File: src/rtl/q_pkg.sv
// Shared types and constants for the Q-learning TD(0) update unit.
// Holds datapath widths, the Q-value ceiling and the update FSM state enum.
// Imported by q_td_calc and q_update_unit.
package q_pkg;

  localparam int Q_W   = 18;  // Q-value width (unsigned)
  localparam int ACT_W = 4;   // action index width
  localparam int TD_W  = 20;  // signed width of target / delta

  localparam logic [Q_W-1:0] Q_MAX = 18'h3FFFF;

  typedef enum logic [2:0] {
    IDLE = 3'd0,
    RD   = 3'd1,
    WT   = 3'd2,
    CALC = 3'd3,
    WR   = 3'd4
  } upd_state_e;

endpackage

File: src/rtl/q_td_calc.sv
// TD(0) arithmetic: gq = gamma*maxq >> GAMMA_W, target, delta, alpha shift, clamp to [0, Q_MAX].
// Latency: purely combinational, no state.
// Backpressure: none; the caller samples q_new_o when it needs it.
// Ports: reward_i (signed r), max_q_i, gamma_i, terminal_i, q_old_i -> q_new_o (clamped).
// Build option: Q_UPD_ROUND_EN selects round-half-up on the alpha shift instead of floor.
module q_td_calc
  import q_pkg::*;
#(
  parameter int ALPHA_SHIFT = 2,
  parameter int GAMMA_W     = 8
) (
  input  logic signed [Q_W-1:0]     reward_i,
  input  logic        [Q_W-1:0]     max_q_i,
  input  logic        [GAMMA_W-1:0] gamma_i,
  input  logic                      terminal_i,
  input  logic        [Q_W-1:0]     q_old_i,
  output logic        [Q_W-1:0]     q_new_o
);

  localparam int PROD_W = Q_W + GAMMA_W;

  logic        [PROD_W-1:0] prod;
  logic        [Q_W-1:0]    gq;
  logic signed [TD_W-1:0]   target;
  logic signed [TD_W-1:0]   delta;
  logic signed [TD_W:0]     delta_x;
  logic signed [TD_W:0]     step;
  logic signed [TD_W:0]     q_sum;

  assign prod = PROD_W'(max_q_i) * PROD_W'(gamma_i);
  // Discarding the GAMMA_W fraction bits truncates; the result always fits in Q_W bits.
  assign gq   = Q_W'(prod >> GAMMA_W);

  assign target = terminal_i ? TD_W'(reward_i)
                             : TD_W'(reward_i) + $signed(TD_W'(gq));
  // target in [-2^17, 2^17-1 + 2^18-1], q_old in [0, 2^18-1]: delta fits in 20 signed bits.
  assign delta  = target - $signed(TD_W'(q_old_i));

`ifdef Q_UPD_ROUND_EN
  localparam int RND = 1 << (ALPHA_SHIFT - 1);
  // Extra bit so the rounding bias can never overflow before the shift.
  assign delta_x = (TD_W+1)'(delta) + (TD_W+1)'(RND);
`else
  assign delta_x = (TD_W+1)'(delta);
`endif

  assign step  = delta_x >>> ALPHA_SHIFT;
  assign q_sum = $signed({3'b000, q_old_i}) + step;

  // Saturate at both ends; wrap-around would corrupt the table.
  always_comb begin
    q_new_o = q_sum[Q_W-1:0];
    if (q_sum < 0) begin
      q_new_o = '0;
    end else if (q_sum > $signed({3'b000, Q_MAX})) begin
      q_new_o = Q_MAX;
    end
  end

endmodule

File: src/rtl/q_update_unit.sv
// Q-table TD(0) updater: read Q(s,a), apply r + gamma*maxQ(s') update, write back.
// Latency: transfer at edge T -> read in cycle T+1, write + done in T+4, ready again in T+5.
// Backpressure: upd_ready_o is high only in IDLE; valid while busy is ignored, no capture.
// Ports: upd_valid_i/upd_ready_o request handshake with state_i, action_i, reward_i, max_q_i,
//        terminal_i, gamma_i; Q-table side q_rd_en_o, q_addr_o, q_rd_data_i (1-cycle latency),
//        q_wr_en_o, q_wr_data_o; done_o pulses with the write.
// Build option: Q_UPD_ROUND_EN (see q_td_calc) selects rounded alpha shift.
module q_update_unit
  import q_pkg::*;
#(
  parameter int SW          = 15,
  parameter int ALPHA_SHIFT = 2,
  parameter int GAMMA_W     = 8
) (
  input  logic                    clk,
  input  logic                    rst_n,
  input  logic                    upd_valid_i,
  output logic                    upd_ready_o,
  input  logic [SW-1:0]           state_i,
  input  logic [ACT_W-1:0]        action_i,
  input  logic signed [Q_W-1:0]   reward_i,
  input  logic [Q_W-1:0]          max_q_i,
  input  logic                    terminal_i,
  input  logic [GAMMA_W-1:0]      gamma_i,
  output logic                    q_rd_en_o,
  output logic [SW+ACT_W-1:0]     q_addr_o,
  input  logic [Q_W-1:0]          q_rd_data_i,
  output logic                    q_wr_en_o,
  output logic [Q_W-1:0]          q_wr_data_o,
  output logic                    done_o
);

  upd_state_e state_q, state_d;

  logic [SW-1:0]         st_q;
  logic [ACT_W-1:0]      act_q;
  logic signed [Q_W-1:0] reward_q;
  logic [Q_W-1:0]        max_q_q;
  logic                  terminal_q;
  logic [GAMMA_W-1:0]    gamma_q;
  logic [Q_W-1:0]        q_old_q;
  logic [Q_W-1:0]        q_new_q;
  logic [Q_W-1:0]        q_new_w;
  logic                  xfer;

  assign xfer = upd_valid_i && upd_ready_o;

  // State register
  always_ff @(posedge clk or negedge rst_n) begin
    if (!rst_n) begin
      state_q <= IDLE;
    end else begin
      state_q <= state_d;
    end
  end

  // Next-state logic
  always_comb begin
    state_d = state_q;
    case (state_q)
      IDLE:    if (upd_valid_i) state_d = RD;
      RD:      state_d = WT;
      WT:      state_d = CALC;
      CALC:    state_d = WR;
      WR:      state_d = IDLE;
      default: state_d = IDLE;
    endcase
  end

  // Outputs decoded from state alone, so async reset drops the strobes immediately.
  always_comb begin
    upd_ready_o = (state_q == IDLE);
    q_rd_en_o   = (state_q == RD);
    q_wr_en_o   = (state_q == WR);
    done_o      = (state_q == WR);
  end

  // Request capture and datapath registers
  always_ff @(posedge clk or negedge rst_n) begin
    if (!rst_n) begin
      st_q       <= '0;
      act_q      <= '0;
      reward_q   <= '0;
      max_q_q    <= '0;
      terminal_q <= 1'b0;
      gamma_q    <= '0;
      q_old_q    <= '0;
      q_new_q    <= '0;
    end else begin
      if (xfer) begin
        st_q       <= state_i;
        act_q      <= action_i;
        reward_q   <= reward_i;
        max_q_q    <= max_q_i;
        terminal_q <= terminal_i;
        gamma_q    <= gamma_i;
      end
      // RAM data is valid in the cycle after the read strobe, i.e. while in WT.
      if (state_q == WT) begin
        q_old_q <= q_rd_data_i;
      end
      if (state_q == CALC) begin
        q_new_q <= q_new_w;
      end
    end
  end

  q_td_calc #(
    .ALPHA_SHIFT (ALPHA_SHIFT),
    .GAMMA_W     (GAMMA_W)
  ) u_td_calc (
    .reward_i   (reward_q),
    .max_q_i    (max_q_q),
    .gamma_i    (gamma_q),
    .terminal_i (terminal_q),
    .q_old_i    (q_old_q),
    .q_new_o    (q_new_w)
  );

  // Address comes straight from the captured request, so it is stable RD..WR.
  assign q_addr_o    = {st_q, act_q};
  assign q_wr_data_o = q_new_q;

endmodule

File: config.mk
export PLATFORM = asap7
export DESIGN_NAME = q_update_unit
export DESIGN_NICKNAME = d
export VERILOG_FILES = /design/src/rtl/q_pkg.sv /design/src/rtl/q_td_calc.sv /design/src/rtl/q_update_unit.sv
export SDC_FILE = /design/constraint.sdc
export NUM_CORES = 1
export LEC_CHECK = 0
export BUFFER_PORTS_ARGS = -buffer_cell BUFx2_ASAP7_75t_R
export CORE_ASPECT_RATIO = 0.75
export CORE_UTILIZATION = 35
export CORNER = TC
export DETAILED_ROUTE_END_ITERATION = 7
export PLACE_DENSITY = 0.53
export SLEW_MARGIN = 20
export SYNTH_ARGS = -nofsm -noshare
export SYNTH_HDL_FRONTEND = slang
export SYNTH_SLANG_ARGS = --single-unit
File: constraint.sdc
# times in ps, capacitances in fF
create_clock -name clk -period 1490 [get_ports clk]
set_input_delay 149 -clock clk [delete_from_list [all_inputs] [get_ports clk]]
set_output_delay 149 -clock clk [all_outputs]
set_load 2 [all_outputs]
File: asap7_excerpts/config.mk
# Excerpt of asap7/config.mk
# A value set with ?= is a default, which the design's own settings replace.
export DONT_USE_CELLS          = *x1p*_ASAP7* *xp*_ASAP7*
export DONT_USE_CELLS          += SDF* ICG*
export PLACE_DENSITY ?= 0.60
export MIN_ROUTING_LAYER       ?= M2
export MIN_CLK_ROUTING_LAYER   ?= M4
export MAX_ROUTING_LAYER       ?= M7
File: asap7_excerpts/tech.lef
# Excerpt of asap7/lef/asap7_tech_1x_201209.lef
LAYER M1
  TYPE ROUTING ;
  DIRECTION VERTICAL ;
  PITCH 0.036 ;
  WIDTH 0.018 ;
END M1
LAYER M2
  TYPE ROUTING ;
  DIRECTION HORIZONTAL ;
  WIDTH 0.018 ;
  PITCH 0.045 0.036 ;
END M2
LAYER M3
  TYPE ROUTING ;
  DIRECTION VERTICAL ;
  PITCH 0.036 ;
  WIDTH 0.018 ;
END M3
LAYER M4
  TYPE ROUTING ;
  DIRECTION HORIZONTAL ;
  PITCH 0.048 ;
  WIDTH 0.024 ;
END M4
LAYER M5
  TYPE ROUTING ;
  DIRECTION VERTICAL ;
  PITCH 0.048 ;
  WIDTH 0.024 ;
END M5
LAYER M6
  TYPE ROUTING ;
  DIRECTION HORIZONTAL ;
  PITCH 0.064 ;
  WIDTH 0.032 ;
END M6
LAYER M7
  TYPE ROUTING ;
  DIRECTION VERTICAL ;
  PITCH 0.064 ;
  WIDTH 0.032 ;
  TYPE ROUTING ;
  DIRECTION VERTICAL ;
END M7
# Excerpt of asap7/lef/asap7sc7p5t_28_R_1x_220121a.lef
SITE asap7sc7p5t
  CLASS CORE ;
  SIZE 0.054 BY 0.270 ;
END asap7sc7p5t
File: asap7_excerpts/setRC.tcl
# Excerpt of asap7/setRC.tcl
# Resistance in kohm and capacitance in fF, per um of wire. Final timing uses extracted values instead.
set_layer_rc -layer M2 -resistance 4.62311E-02 -capacitance 1.84542E-01
set_layer_rc -layer M3 -resistance 3.63251E-02 -capacitance 1.53955E-01
set_layer_rc -layer M4 -resistance 2.03083E-02 -capacitance 1.89434E-01
set_layer_rc -layer M5 -resistance 1.93005E-02 -capacitance 1.71593E-01
set_layer_rc -layer M6 -resistance 1.18619E-02 -capacitance 1.76146E-01
set_layer_rc -layer M7 -resistance 1.25311E-02 -capacitance 1.47030E-01
set_wire_rc -signal -resistance 3.23151E-02 -capacitance 1.73323E-01
set_wire_rc -clock -resistance 5.13971E-02 -capacitance 1.44549E-01
File: asap7_excerpts/cells.lib
/* Parts of the Liberty data used for synthesis and timing (excerpt, values as in the source). It
   holds, for a selection of cell families, the type with the most instances after synthesis of the
   first run. It also covers part of the worst setup path after synthesis of the first run. Delay
   tables are given for some arcs of that path, cut to the rows and columns near its slews and
   loads. Where several tables fit an arc's edges, the slowest sets its delay; tables that set no
   delay on this path are left out. Further tables are examples, with their first few index points
   only. All files have the units and conditions of the first. Everything else is left out. */
/* asap7/lib/NLDM/asap7sc7p5t_AO_RVT_TT_nldm_211120.lib.gz */
library (asap7sc7p5t_AO_RVT_TT_nldm_211120) {
  delay_model : table_lookup;
  capacitive_load_unit (1,ff);
  leakage_power_unit : "1pW";
  time_unit : "1ps";
  voltage_unit : "1V";
  nom_temperature : 25;
  nom_voltage : 0.7;
  operating_conditions (PVT_0P7V_25C) {
    process : 1;
    temperature : 25;
    voltage : 0.7;
  }
  cell (AO21x1_ASAP7_75t_R) {
    area : 0.08748;
    leakage_power () {
      value : 121.333;
    }
    pin (Y) {
      direction : output;
      function : "(A1 * A2) + (B)";
    }
    pin (A1) {
      direction : input;
      capacitance : 0.556025;
    }
    pin (A2) {
      direction : input;
      capacitance : 0.57002;
    }
    pin (B) {
      direction : input;
      capacitance : 0.570737;
    }
  }
}
/* asap7/lib/NLDM/asap7sc7p5t_INVBUF_RVT_TT_nldm_220122.lib.gz */
library (asap7sc7p5t_INVBUF_RVT_TT_nldm_211120) {
  lu_table_template (delay_template_7x7_x1) {
    variable_1 : input_net_transition;
    variable_2 : total_output_net_capacitance;
  }
  cell (BUFx6f_ASAP7_75t_R) {
    area : 0.1458;
    pin (Y) {
      direction : output;
      function : "A";
      timing () {
        related_pin : "A";
        timing_sense : positive_unate;
        timing_type : combinational;
        cell_fall (delay_template_7x7_x1) {
          index_1 ("10, 20");
          index_2 ("5.76, 11.52, 23.04");
          values ( \
            "19.9362, 23.7036, 30.4251", \
            "23.4789, 27.2467, 33.9522" \
          );
        }
      }
    }
    pin (A) {
      direction : input;
      capacitance : 1.20287;
    }
  }
  cell (INVx1_ASAP7_75t_R) {
    area : 0.04374;
    leakage_power () {
      value : 51.1588;
    }
    pin (Y) {
      direction : output;
      function : "!A";
    }
    pin (A) {
      direction : input;
      capacitance : 0.619928;
    }
  }
}
/* asap7/lib/NLDM/asap7sc7p5t_OA_RVT_TT_nldm_211120.lib.gz */
library (asap7sc7p5t_OA_RVT_TT_nldm_211120) {
  lu_table_template (delay_template_7x7_x1) {
    variable_1 : input_net_transition;
    variable_2 : total_output_net_capacitance;
  }
  cell (OA211x2_ASAP7_75t_R) {
    area : 0.11664;
    pin (Y) {
      direction : output;
      function : "(A1 * B * C) + (A2 * B * C)";
      timing () {
        related_pin : "C";
        timing_sense : positive_unate;
        timing_type : combinational;
        when : "(A1 * A2 * B)";
        cell_fall (delay_template_7x7_x1) {
          index_1 ("10, 20");
          index_2 ("1.44, 2.88, 5.76");
          values ( \
            "38.6479, 42.7264, 49.1665", \
            "42.104, 46.1781, 52.5883" \
          );
        }
      }
    }
    pin (A1) {
      direction : input;
      capacitance : 0.488092;
    }
    pin (A2) {
      direction : input;
      capacitance : 0.516908;
    }
    pin (B) {
      direction : input;
      capacitance : 0.393812;
    }
    pin (C) {
      direction : input;
      capacitance : 0.404454;
    }
  }
}
/* asap7/lib/NLDM/asap7sc7p5t_SEQ_RVT_TT_nldm_220123.lib */
library (asap7sc7p5t_SEQ_RVT_TT_nldm_220123) {
  lu_table_template (delay_template_7x7) {
    variable_1 : input_net_transition;
    variable_2 : total_output_net_capacitance;
  }
  power_lut_template (passive_power_template_7x1) {
    variable_1 : input_transition_time;
  }
  cell (DFFASRHQNx1_ASAP7_75t_R) {
    area : 0.37908;
    leakage_power () {
      value : 288.555;
    }
    pin (QN) {
      direction : output;
      function : "IQN";
      timing () {
        related_pin : "CLK";
        timing_sense : non_unate;
        timing_type : rising_edge;
        cell_rise (delay_template_7x7) {
          index_1 ("5, 10, 20");
          index_2 ("1.44, 2.88");
          values ( \
            "56.4726, 65.0016", \
            "58.1956, 66.7304", \
            "61.5683, 70.0939" \
          );
        }
      }
    }
    pin (CLK) {
      direction : input;
      capacitance : 0.462899;
      internal_power () {
        when : "(!D * !RESETN * !SETN * !QN)";
        rise_power (passive_power_template_7x1) {
          index_1 ("5, 10, 20");
          values ( \
            "0.267014, 0.264108, 0.259228" \
          );
        }
      }
    }
    pin (D) {
      direction : input;
      capacitance : 0.561679;
    }
    pin (RESETN) {
      direction : input;
      capacitance : 0.73979;
    }
    pin (SETN) {
      direction : input;
      capacitance : 1.07945;
    }
    ff (IQN,IQNN) {
      clear : "!SETN";
      clocked_on : "CLK";
      next_state : "!D";
      preset : "!RESETN";
    }
  }
}
/* asap7/lib/NLDM/asap7sc7p5t_SIMPLE_RVT_TT_nldm_211120.lib.gz */
library (asap7sc7p5t_SIMPLE_RVT_TT_nldm_211120) {
  lu_table_template (delay_template_7x7_x1) {
    variable_1 : input_net_transition;
    variable_2 : total_output_net_capacitance;
  }
  power_lut_template (power_template_7x7_x1) {
    variable_1 : input_transition_time;
    variable_2 : total_output_net_capacitance;
  }
  cell (FAx1_ASAP7_75t_R) {
    area : 0.20412;
    pin (CON) {
      direction : output;
      function : "(!A * !B) + (!A * !CI) + (!B * !CI)";
    }
    pin (SN) {
      direction : output;
      function : "(A * B * !CI) + (A * !B * CI) + (!A * B * CI) + (!A * !B * !CI)";
      timing () {
        related_pin : "B";
        timing_sense : non_unate;
        timing_type : combinational;
        cell_fall (delay_template_7x7_x1) {
          index_1 ("10, 20, 40");
          index_2 ("0.72, 1.44, 2.88");
          values ( \
            "38.1933, 51.9429, 78.9884", \
            "41.1513, 55.1038, 82.0591", \
            "47.3629, 61.1132, 88.0844" \
          );
        }
      }
    }
    pin (A) {
      direction : input;
      capacitance : 1.82696;
    }
    pin (B) {
      direction : input;
      capacitance : 1.99671;
    }
    pin (CI) {
      direction : input;
      capacitance : 1.49446;
    }
  }
  cell (NOR2x1_ASAP7_75t_R) {
    area : 0.08748;
    leakage_power () {
      value : 82.0628;
    }
    pin (Y) {
      direction : output;
      function : "(!A * !B)";
      timing () {
        related_pin : "A";
        timing_sense : negative_unate;
        timing_type : combinational;
        cell_fall (delay_template_7x7_x1) {
          index_1 ("20, 40, 80, 160");
          index_2 ("1.44, 2.88");
          values ( \
            "16.4268, 21.2972", \
            "21.9899, 28.065", \
            "29.4085, 37.7984", \
            "39.8485, 51.2644" \
          );
        }
      }
      internal_power () {
        related_pin : "B";
        rise_power (power_template_7x7_x1) {
          index_1 ("5, 10, 20");
          index_2 ("0.72, 1.44, 2.88");
          values ( \
            "0.228081, 0.232551, 0.235763", \
            "0.22085, 0.227728, 0.229636", \
            "0.215885, 0.21955, 0.223622" \
          );
        }
      }
    }
    pin (A) {
      direction : input;
      capacitance : 1.00136;
    }
    pin (B) {
      direction : input;
      capacitance : 1.01718;
    }
  }
  cell (XNOR2x2_ASAP7_75t_R) {
    area : 0.16038;
    pin (Y) {
      direction : output;
      function : "(A * B) + (!A * !B)";
      timing () {
        related_pin : "B";
        timing_sense : negative_unate;
        timing_type : combinational;
        when : "!A";
        cell_fall (delay_template_7x7_x1) {
          index_1 ("80, 160");
          index_2 ("1.44, 2.88, 5.76");
          values ( \
            "47.7911, 51.4048, 57.3205", \
            "55.7011, 59.3283, 65.2642" \
          );
        }
      }
    }
    pin (A) {
      direction : input;
      capacitance : 0.972655;
    }
    pin (B) {
      direction : input;
      capacitance : 0.940348;
    }
  }
}
# Word-level counts from Yosys, hierarchy flattened

Index checks and enable logic that the tools add are counted.

Register bits: 103
RAM bits: 0
Input bits: 85
Memories: 0
Bits in read-only memories: 0
Logic and storage cells: 27
Latch bits: 0

Div/mod/pow operators: 0
$mul: 1
Reductions and logical operators: 2
Order comparisons: 2
Equality and inequality tests: 5
Multiplexer cells: 5
Shift-type cells: 0
Bitwise logic cells: 0
Add/subtract/negate cells: 3

Operators by type and width:

| operator                                                                           | count |
|---|---|
| 18-bit two-way mux                                                                 | 2 |
| 18-bit by 8-bit multiplier with 26-bit output                                      | 1 |
| 18-bit by 19-bit adder with 20-bit output                                          | 1 |
| 19-bit by 18-bit adder with 20-bit output                                          | 1 |
| 20-bit by 19-bit greater-than comparator with 1-bit output (second input constant) | 1 |
| 20-bit by 1-bit less-than comparator with 1-bit output (second input constant)     | 1 |
| 20-bit two-way mux                                                                 | 1 |
| 20-bit by 19-bit subtractor with 20-bit output                                     | 1 |
| 3-bit case mux with 4 select lines                                                 | 1 |
| 3-bit by 2-bit == test with 1-bit output (second input constant)                   | 2 |
| 3-bit by 1-bit == test with 1-bit output (second input constant)                   | 1 |
| 3-bit == test (second input constant)                                              | 1 |
| 3-bit zero test                                                                    | 1 |
| 3-bit two-way mux                                                                  | 1 |
| 2-bit inequality test (second input constant)                                      | 1 |
| 1-bit logical AND                                                                  | 1 |

# Logic depth before layout (Yosys ltp)

Gate-level depths: netlist of the first run.

Word-level depth: 8
Depth in mapped cells: 43
Mapped depth without buffers: 39

# Modules after synthesis

From an unflattened synthesis of the first run, not the netlist that was laid out.

Cell total of the unflattened synthesis: 1743
Area total of the unflattened synthesis: 209.063 um2

By module, submodules not included:

| module        | seq. area each (um2) | times used | cells each | area an instance (um2) |
|---|---|---|---|---|
| q_td_calc     | 0.000                | 1          | 1298       | 141.645 |
| q_update_unit | 39.045               | 1          | 445        | 67.418 |

# Worst setup path before layout of the first run

No wires, ideal clock.

Kind: register to register
Start: register gamma_q[3]
End: register q_new_q[15], in the netlist q_wr_data_o[15]
Required time: 1462.6 ps
Path buffers: 5
Slack: 86.4 ps
Stages on the path, launching flop included: 43
Data arrival time: 1376.2 ps
Cell sequence: DFFASRHQNx1 -> BUFx2 -> BUFx2 -> NOR2x1 -> FAx1 -> INVx1 -> FAx1 -> INVx1 -> FAx1 -> INVx1 -> FAx1 -> XNOR2x2 -> OR2x2 -> OAI21x1 -> XNOR2x2 -> AO21x1 -> BUFx2 -> NAND2x1 -> (+7 left out) -> INVx1 -> OR4x1 -> AND4x1 -> OAI21x1 -> MAJx2 -> AOI22x1 -> OA33x2 -> OA211x2 -> OA21x2 -> XOR2x2 -> OA211x2 -> OA211x2 -> OR2x2 -> OA221x2 -> BUFx6f -> AO21x1 -> BUFx6f -> OAI22x1

Word-level cells in the longest chain between the ends: 8

Ends and longest elaborated chain:

| element                                                    | line                 | source |
|---|---|---|
| start, declared                                            | q_update_unit.sv:40  | `logic [GAMMA_W-1:0] gamma_q;` |
| start signal, assigned                                     | q_update_unit.sv:96  | `gamma_q <= gamma_i;` |
| 18-bit by 8-bit multiplier with 26-bit output (*)          | q_td_calc.sv:30      | `assign prod = PROD_W'(max_q_i) * PROD_W'(gamma_i);` |
| 18-bit by 19-bit adder with 20-bit output (*)              | q_td_calc.sv:35      | `: TD_W'(reward_i) + $signed(TD_W'(gq));` |
| 20-bit two-way mux (*)                                     | q_td_calc.sv:34      | `assign target = terminal_i ? TD_W'(reward_i)` |
| 20-bit by 19-bit subtractor with 20-bit output (*)         | q_td_calc.sv:37      | `assign delta = target - $signed(TD_W'(q_old_i));` |
| 19-bit by 18-bit adder with 20-bit output (*)              | q_td_calc.sv:48      | `assign q_sum = $signed({3'b000, q_old_i}) + step;` |
| 20-bit by 19-bit greater-than comparator with 1-bit output | q_td_calc.sv:55      | `end else if (q_sum > $signed({3'b000, Q_MAX})) begin` |
| 18-bit two-way mux                                         | q_td_calc.sv:55      |  |
| 18-bit two-way mux (*)                                     | q_td_calc.sv:53      | `if (q_sum < 0) begin` |
| end signal, assigned                                       | q_update_unit.sv:103 | `q_new_q <= q_new_w;` |
| end, declared                                              | q_update_unit.sv:42  | `logic [Q_W-1:0] q_new_q;` |

Mark *: on every way between the ends. The rest lies on a longest branch, timed or not.
A chain may end at the register's enable or synchronous reset.

# Final worst setup path of the first run

Start: register max_q_q[6]
End: register q_new_q[15], in the netlist q_wr_data_o[15]

Word-level cells in the longest chain between the ends: 8

Ends and longest elaborated chain:

| element                                                    | line                | source |
|---|---|---|
| start, declared                                            | q_update_unit.sv:38 | `logic [Q_W-1:0] max_q_q;` |
| start signal, assigned                                     | q_update_unit.sv:94 | `max_q_q <= max_q_i;` |
| 18-bit by 8-bit multiplier with 26-bit output (*)          | q_td_calc.sv:30     |  |
| 18-bit by 19-bit adder with 20-bit output (*)              | q_td_calc.sv:35     |  |
| 20-bit two-way mux (*)                                     | q_td_calc.sv:34     |  |
| 20-bit by 19-bit subtractor with 20-bit output (*)         | q_td_calc.sv:37     |  |
| 19-bit by 18-bit adder with 20-bit output (*)              | q_td_calc.sv:48     |  |
| 20-bit by 19-bit greater-than comparator with 1-bit output | q_td_calc.sv:55     |  |
| 18-bit two-way mux                                         | q_td_calc.sv:55     |  |
| 18-bit two-way mux (*)                                     | q_td_calc.sv:53     |  |

Marks and branches as above.

# Cells and area after synthesis of the first run, for the excerpt's cell types

Instances and area:

| cell                          | count | total area (um2) |
|---|---|---|
| NOR2x1                        | 239   | 20.908 |
| INVx1                         | 232   | 10.148 |
| AO21x1                        | 128   | 11.197 |
| DFFASRHQNx1                   | 103   | 39.045 |
| FAx1                          | 97    | 19.800 |
| XNOR2x2                       | 93    | 14.915 |
| OA211x2                       | 25    | 2.916 |
| BUFx6f                        | 4     | 0.583 |
| types not in the excerpt (34) | 687   | 76.939 |
| total                         | 1608  | 196.451 |

# Cell delays on the worst setup path before layout of the first run

No wires, ideal clock.

Kind: register to register
Clock arrival at the launching flip-flop: 0.0 ps

Arc by arc:

| cell           | pins    | transitions | input slew (ps) | fanout | load (fF) | cell delay (ps) | arrival at the output (ps) |
|---|---|---|---|---|---|---|---|
| DFFASRHQNx1    | CLK->QN | rise->rise  | 0.0             | 2      | 1.50      | 55.1            | 55.1 |
| BUFx2          | A->Y    | rise->rise  | 26.8            | 10     | 8.89      | 39.7            | 94.8 |
| BUFx2          | A->Y    | rise->rise  | 42.5            | 10     | 9.64      | 45.4            | 140.2 |
| NOR2x1         | A->Y    | rise->fall  | 46.0            | 1      | 1.83      | 24.8            | 165.0 |
| FAx1           | A->SN   | fall->fall  | 25.8            | 1      | 0.62      | 41.7            | 206.7 |
| INVx1          | A->Y    | fall->rise  | 25.9            | 1      | 1.49      | 17.1            | 223.8 |
| FAx1           | CI->SN  | rise->fall  | 19.9            | 1      | 0.62      | 39.0            | 262.7 |
| INVx1          | A->Y    | fall->rise  | 24.2            | 1      | 2.00      | 18.8            | 281.6 |
| FAx1           | B->SN   | rise->fall  | 23.3            | 1      | 0.62      | 40.2            | 321.8 |
| INVx1          | A->Y    | fall->rise  | 25.1            | 1      | 2.00      | 19.1            | 340.9 |
| FAx1           | B->SN   | rise->rise  | 23.5            | 4      | 3.55      | 89.3            | 430.2 |
| XNOR2x2        | B->Y    | rise->fall  | 106.1           | 3      | 2.33      | 52.6            | 482.8 |
| (+19 left out) | -       | -           | -               | -      | -         | -               | - |
| OA33x2         | B1->Y   | fall->fall  | 14.6            | 2      | 1.22      | 38.5            | 1060.0 |
| OA211x2        | C->Y    | fall->fall  | 16.2            | 2      | 1.55      | 41.1            | 1101.1 |
| OA21x2         | A2->Y   | fall->fall  | 16.0            | 1      | 0.96      | 25.8            | 1126.9 |
| XOR2x2         | B->Y    | fall->fall  | 9.8             | 8      | 5.17      | 35.9            | 1162.8 |
| OA211x2        | A2->Y   | fall->fall  | 24.1            | 1      | 0.52      | 34.6            | 1197.5 |
| OA211x2        | A2->Y   | fall->fall  | 12.4            | 2      | 1.39      | 33.4            | 1230.9 |
| OR2x2          | A->Y    | fall->fall  | 15.4            | 2      | 1.81      | 27.0            | 1257.9 |
| OA221x2        | B1->Y   | fall->fall  | 12.5            | 2      | 1.74      | 34.1            | 1292.0 |
| BUFx6f         | A->Y    | fall->fall  | 14.7            | 10     | 8.86      | 23.6            | 1315.7 |
| AO21x1         | A2->Y   | fall->fall  | 14.8            | 1      | 1.20      | 23.8            | 1339.5 |
| BUFx6f         | A->Y    | fall->fall  | 13.3            | 8      | 7.96      | 22.5            | 1362.0 |
| OAI22x1        | B2->Y   | fall->rise  | 13.8            | 1      | 0.56      | 14.2            | 1376.2 |

Data arrival time: 1376.2 ps
Required time: 1462.6 ps
Slack: 86.4 ps

==> results of run 1 <==
-- sequential cells by signal, indices dropped and copies added, names as in the netlist --
name,flops
act_q,4
gamma_q,8
max_q_q,18
q_old_q,18
q_wr_data_o,18
reward_q,18
st_q,15
state_q,3
terminal_q,1
-- cell type report --
| type | count | area [um^2] | area share |
|---|---|---|---|
| Tap cell | 188 | 5.48 | 0.0255 |
| Timing Repair Buffer | 170 | 13.3 | 0.0618 |
| Multi-Input combinational cell | 1180 | 140 | 0.651 |
| Sequential cell | 103 | 39.0 | 0.181 |
| Clock buffer | 11 | 1.95 | 0.00907 |
| Clock inverter | 5 | 0.787 | 0.00366 |
| Tie cell | 103 | 4.51 | 0.0209 |
| Inverter | 232 | 10.1 | 0.0471 |
-- how the worst max path moves through the flow --
stage	end	cells past startpoint	startpoint	slack (ps)
5_1_grt	q_wr_data_o[15]	39	gamma_q[6]	5
4_1_cts	q_wr_data_o[15]	38	gamma_q[2]	4
6_report	q_wr_data_o[15]	38	max_q_q[6]	58
3_3_place_gp	q_wr_data_o[15]	38	gamma_q[2]	29
2_1_floorplan	q_wr_data_o[15]	42	gamma_q[3]	86
3_5_place_dp	q_wr_data_o[15]	38	gamma_q[3]	16
-- metrics by stage --
stage,cells,area (um^2),setup slack (ps)
2_1_floorplan,1710,201,86.4
3_3_place_gp,1959,211,29.1
3_5_place_dp,1959,211,16.1
5_1_grt,1992,215,5.18
4_1_cts,1975,214,4.46
6_report,1992,215,58.1
-- cell usage after synthesis (15+ instances only) --
master / count / area, um^2
FAx1: 97 / 19.8
OAI21x1: 20 / 2.33
OA211x2: 25 / 2.92
DFFASRHQNx1: 103 / 39.0
AO211x2: 15 / 3.50
OR2x2: 56 / 4.90
NOR2x1: 239 / 20.9
AND4x1: 15 / 1.53
OR4x1: 20 / 2.04
NAND2x1: 60 / 5.25
AOI211x1: 15 / 2.62
OA21x2: 47 / 4.80
XOR2x2: 34 / 5.45
AOI21x1: 21 / 2.45
INVx1: 232 / 10.1
MAJx2: 66 / 8.66
AND2x2: 67 / 5.86
AND3x1: 36 / 3.15
OR3x1: 34 / 2.97
XNOR2x2: 93 / 14.9
AO21x1: 128 / 11.2
BUFx2: 81 / 5.90
-- cell families (layout without fill, tap and decap cells) --
kind of cell	after synthesis	count (layout)	share of synthesized area
AO/OA/AOI/OAI	333	333	0.205
XOR/XNOR	127	127	0.104
adder cells (fa/ha/maj)	163	163	0.145
buffers and inverters	324	418	0.0879
flip-flops	103	103	0.199
other	1	103	0.000223
AND/OR/NAND/NOR	557	557	0.260
-- worst reg2reg max path: cells and delay by family (launching register included) --
family | cells | stage delay (ps)
DFF | 1 | 93
buffers and inverters | 6 | 132
AOI/OAI and AO/OA | 11 | 398
and+or+nand+nor | 9 | 232
xor gates and xnor gates | 5 | 217
adders and majority gates | 7 | 337
-- what timing repair did --
item                                   CTS  global route
gates resized for setup                  0             1
setup buffers                            0            17
endpoints found under the hold margin    0             0
setup endpoints to repair                0            18
-- per-layer routing --
layer | vias to the layer above | share of wire
M5 | 0 | 0.022
M7 | - | 0
M2 | 7948 | 0.45
M1 | 5320 | -
M4 | 104 | 0.070
M6 | 0 | 0
M3 | 541 | 0.46
==> out/metrics.yaml, run 1 <==
final_layout:
  num-nets-final: 1981
  antenna_cells_inserted: 0
  final_core_util: 0.389
  mostFrequentLayoutCell: "NOR2x1"
  layout_common_cells: "NOR2x1 (239), INVx1 (232), AO21x1 (127), BUFx2 (124)"
  layout.filler_cells: 2906
  synthToLayoutAreaGrowth_pct: 9.60
  drive_gt1_frac: 0.339
drt:
  route.detailed.drc: 0
  drt-wirelength-per-cell_um: 2.04
  antenna_left: 0
  num_vias: 13900
  wl_m3_mm: 1.87
  wl_m4_um: 283
  detail_route.vias_per_cell: 6.98
  dr.pass1.iters: 4
  drt_wl_total_mm: 4.06
  wl_m2_mm: 1.81
  drt_first_iter_violations: 363
critical_path:
  critPathArrivalTime_ps: 1471
  rr_startpoint: "max_q_q[6]"
  cp_num_buf_inv: 6
  worstPathMaxFanout: 20
  cpMostUsedCell: "FAx1"
  worstSetupStartpointType: "flop"
  ff2ff_path_depth: 38
  worst_ep_required_time_ps: 1529
  reg2reg_setup_slack_ps: 58
  crit_type: "reg2reg"
  crit_slowest_cell: "FAx1"
  worst_path_dominant_cell_family: "compound AO/OA/AOI/OAI gates"
  worst_r2r_endpoint: "q_wr_data_o[15]"
  timing.critical_path.to_type: "flop"
  critical-path-max-stage-delay_ps: 96
global_routing:
  grt_util_m2: 0.196
  groute.layer.m4.usage: 0.0211
  gr-usage-m3: 0.140
  grt-ovfl-total: 0
  gr-max-usage-layer: "M2"
  first_global_vias: 13000
  grt_first_pass_wirelength_mm: 6.57
  largest_net_degree_at_the_start_of_global_routing: 59
  groute.usage.overall: 0.0760
synth:
  synth_area_um2: 196
  yosys.cell_types.count: 42
  synth-warning-count: 1
  synth_sequential_area_ratio: 0.199
  async_reset_ff_frac: 1.00
  yosys_register_bits: 103
  syn_inst: 1608
  syn_area_per_cell_um2: 0.122
  synth_top_flop_cell: "DFFASRHQNx1"
sta:
  fin_setup_tns_ps: 0
  final-setup-viol-count: 0
  time_the_final_worst_path_needs_with_i_o_delays_and_setup_ps: 1432
  maxClockFrequency_ghz: 0.698
  worst_hold_slack_ps: 56.4
  final_hold_viols: 0
  fin_skew_ps: 4.78
  slew-limit-headroom: 0.267
  final_max_slew_viol_count: 0
  timing_worst_slew_pin_value_ps: 235
  post-route-period-util: 0.961
  rsz0062_at_grt: "false"
floorplanning:
  core_region_area_um2: 553
  num_rows: 75
  die_height_um: 22.5
  die_area_um2: 661
  top_level_ports: 126
  die-width_um: 29.4
  initial_core_util: 0.355
status:
  outcome: "finished, final reports clean"
place:
  buffer_ports.inserted: 125
  hpwl_reported_at_the_end_of_detailed_placement_mm: 3.24
  gp_routability_congestion: 0.573
min_path:
  holdPathStages: 1
  hp-class: "reg2reg"
  min_delay_worst_endpoint: "q_wr_data_o[14]"
  worstHoldStart: "q_wr_data_o[14]"
clock_tree:
  cts_hold_repair.buffers: 0
  htreeDepth: 3
  cts-root-buf: "BUFx8"
  worst_setup_hold_path_clk_slew_ps: 23
  clkLatencyLatePin_ps: 62
  cts_tree: "done"
  tritoncts.num_buffers: 9
  numClockSinks: 103
  clock_path_buffers: 2
run:
  cap_viol_max_count: 0
Power of run 1 is not shown: default switching activity piles up to over one toggle a cycle in this logic, so the estimate is an artifact.
==> run 2: changes to the inputs <==
--- a/config.mk
+++ b/config.mk
@@ -5,6 +5,7 @@
 export SDC_FILE = /design/constraint.sdc
 export NUM_CORES = 1
 export LEC_CHECK = 0
+export ABC_AREA = 1
 export BUFFER_PORTS_ARGS = -buffer_cell BUFx2_ASAP7_75t_R
 export CORE_ASPECT_RATIO = 0.75
 export CORE_UTILIZATION = 35
@@ -14,4 +15,6 @@
 export SLEW_MARGIN = 20
 export SYNTH_ARGS = -nofsm -noshare
 export SYNTH_HDL_FRONTEND = slang
+export SYNTH_HIERARCHICAL = 1
+export SYNTH_MINIMUM_KEEP_SIZE = 0
 export SYNTH_SLANG_ARGS = --single-unit
==> out/metrics.yaml, run 2 <==
critical_path:
  crit_slowest_cell: "FAx1"
  worstPathMaxFanout: 20
  worstSetupStartpointType: "flop"
  cpMostUsedCell: "FAx1"
  timing.critical_path.to_type: "flop"
  critPathArrivalTime_ps: 1420
  worst_ep_required_time_ps: 1530
  crit_type: "reg2reg"
  critical-path-max-stage-delay_ps: 69
sta:
  final-setup-viol-count: 0
  slew-limit-headroom: 0.207
  fin_setup_tns_ps: 0
  rsz0062_at_grt: "false"
  fin_skew_ps: 7.13
  post-route-period-util: 0.926
  maxClockFrequency_ghz: 0.725
  final_hold_viols: 0
  time_the_final_worst_path_needs_with_i_o_delays_and_setup_ps: 1380
  timing_worst_slew_pin_value_ps: 254
  worst_hold_slack_ps: 56.9
  final_max_slew_viol_count: 0
clock_tree:
  cts_hold_repair.buffers: 0
  clock_path_buffers: 2
  cts_tree: "done"
  worst_setup_hold_path_clk_slew_ps: 21
  htreeDepth: 3
  cts-root-buf: "BUFx8"
  postCtsSetupRepairBufs: 0
  tritoncts.num_buffers: 9
  clkLatencyLatePin_ps: 64
  postCtsResizedCells: 0
  numClockSinks: 103
min_path:
  hp-class: "reg2reg"
place:
  buffer_ports.inserted: 125
  gp_routability_congestion: 0.564
  placed_cell_area_um2: 238
  hpwl_reported_at_the_end_of_detailed_placement_mm: 3.91
  placed_cells: 2311
drt:
  drt_wl_total_mm: 4.63
  drt-wirelength-per-cell_um: 1.99
  route.detailed.drc: 0
  detail_route.vias_per_cell: 6.58
  drt_first_iter_violations: 207
  num_vias: 15300
  antenna_left: 0
  dr.pass1.iters: 3
global_routing:
  largest_net_degree_at_the_start_of_global_routing: 65
  groute.usage.overall: 0.0774
  first_global_vias: 14900
  grt-ovfl-total: 0
  grt_first_pass_wirelength_mm: 7.57
status:
  outcome: "finished, final reports clean"
synth:
  synth-warning-count: 33
  synth_sequential_area_ratio: 0.173
  yosys-top-cells-area: "DFFASRHQNx1 (17%), AOI21x1 (12%), FAx1 (9.1%)"
  synth_top_flop_cell: "DFFASRHQNx1"
  yosys.cell_count.top_type: "INVx1"
  async_reset_ff_frac: 1.00
  syn_area_per_cell_um2: 0.116
  synth_area_um2: 226
  syn_inst: 1944
  synth_top_area_frac: 0.173
  ys_top_cells_by_count: "INVx1 (430), AOI21x1 (232), AND2x2 (175)"
  yosys.cell_types.count: 41
  yosysTopAreaCell: "DFFASRHQNx1"
  yosys_register_bits: 103
floorplanning:
  core_region_area_um2: 640
  die-width_um: 31.3
  die_height_um: 24.0
  initial_core_util: 0.353
  num_rows: 81
  die_area_um2: 752
  top_level_ports: 126
final_layout:
  final_design_instance_area_without_fill_um2: 241
  drive_gt1_frac: 0.248
  synthToLayoutAreaGrowth_pct: 6.90
  antenna_cells_inserted: 0
  num-nets-final: 2305
  mostFrequentLayoutCell: "INVx1"
  layout_common_cells: "INVx1 (429), AOI21x1 (232), AND2x2 (175), NOR2x1 (160), OAI21x1 (154)"
  fin_cells: 2326
run:
  cap_viol_max_count: 0
[run 2: through the flow]
| step | setup slack (ps) | util |
|---|---|---|
| floorplan | 206 | - |
| global placement | 116 | 0.372 |
| detailed placement | 110 | 0.372 |
| CTS | 101 | 0.377 |
| global route | 18.1 | 0.377 |
| finish | 110 | 0.377 |
[run 2: logic make-up (layout without fill, tap and decap cells)]
kind of cell,after synthesis,after routing,share of synthesized area
other,1,103,0.000194
DFF,103,103,0.173
and+or+nand+nor,689,689,0.324
xor gates and xnor gates,78,78,0.0555
AOI/OAI and AO/OA,450,450,0.228
buffers and inverters,513,590,0.122
adders and majority gates,110,110,0.0965
[run 2: cell type report]
type	instances	area, um^2
clock buffers	11	1.98
clock inverters	4	1.11
multi-input cells	1327	159
fillers	3275	399
inverters	438	19.3
well taps	203	5.92
repair buffers	137	10.3
tie cells	103	4.51
flip-flops and latches	103	39.0
[run 2: worst max-delay path: cells and delay by family (launching register included)]
| family | cells | cell delay (ps) |
|---|---|---|
| xor+xnor | 2 | 77 |
| buf+inv | 7 | 201 |
| compound gates | 11 | 265 |
| flops | 1 | 57 |
| fa+ha+maj | 10 | 417 |
| simple gates | 14 | 333 |
[run 2: final timing paths]
kind                                 from         endpoint  slack [ps]  cells after the start
max                            gamma_q[5]  q_wr_data_o[17]         110                     44
max in group asynchronous           rst_n       gamma_q[3]        1208                      2
min in group asynchronous           rst_n       q_old_q[9]          97                      1
min                        q_wr_data_o[1]   q_wr_data_o[1]          57                      1
max reg2reg                    gamma_q[5]  q_wr_data_o[17]         110                     44
min reg2reg                q_wr_data_o[1]   q_wr_data_o[1]          57                      1
[run 2: routing by layer]
| layer | routed length (um) | up-vias | track usage | share of wire |
|---|---|---|---|---|
| M6 | 0 | 0 | 0 | 0 |
| M2 | 2080 | 8701 | 0.203 | 0.45 |
| M4 | 320 | 85 | 0.0173 | 0.069 |
| M7 | 0 | - | 0 | 0 |
| M5 | 92 | 0 | 0.0147 | 0.020 |
| M3 | 2140 | 559 | 0.145 | 0.46 |
| M1 | - | 5959 | - | - |
Power of run 2 is left out for the same reason.
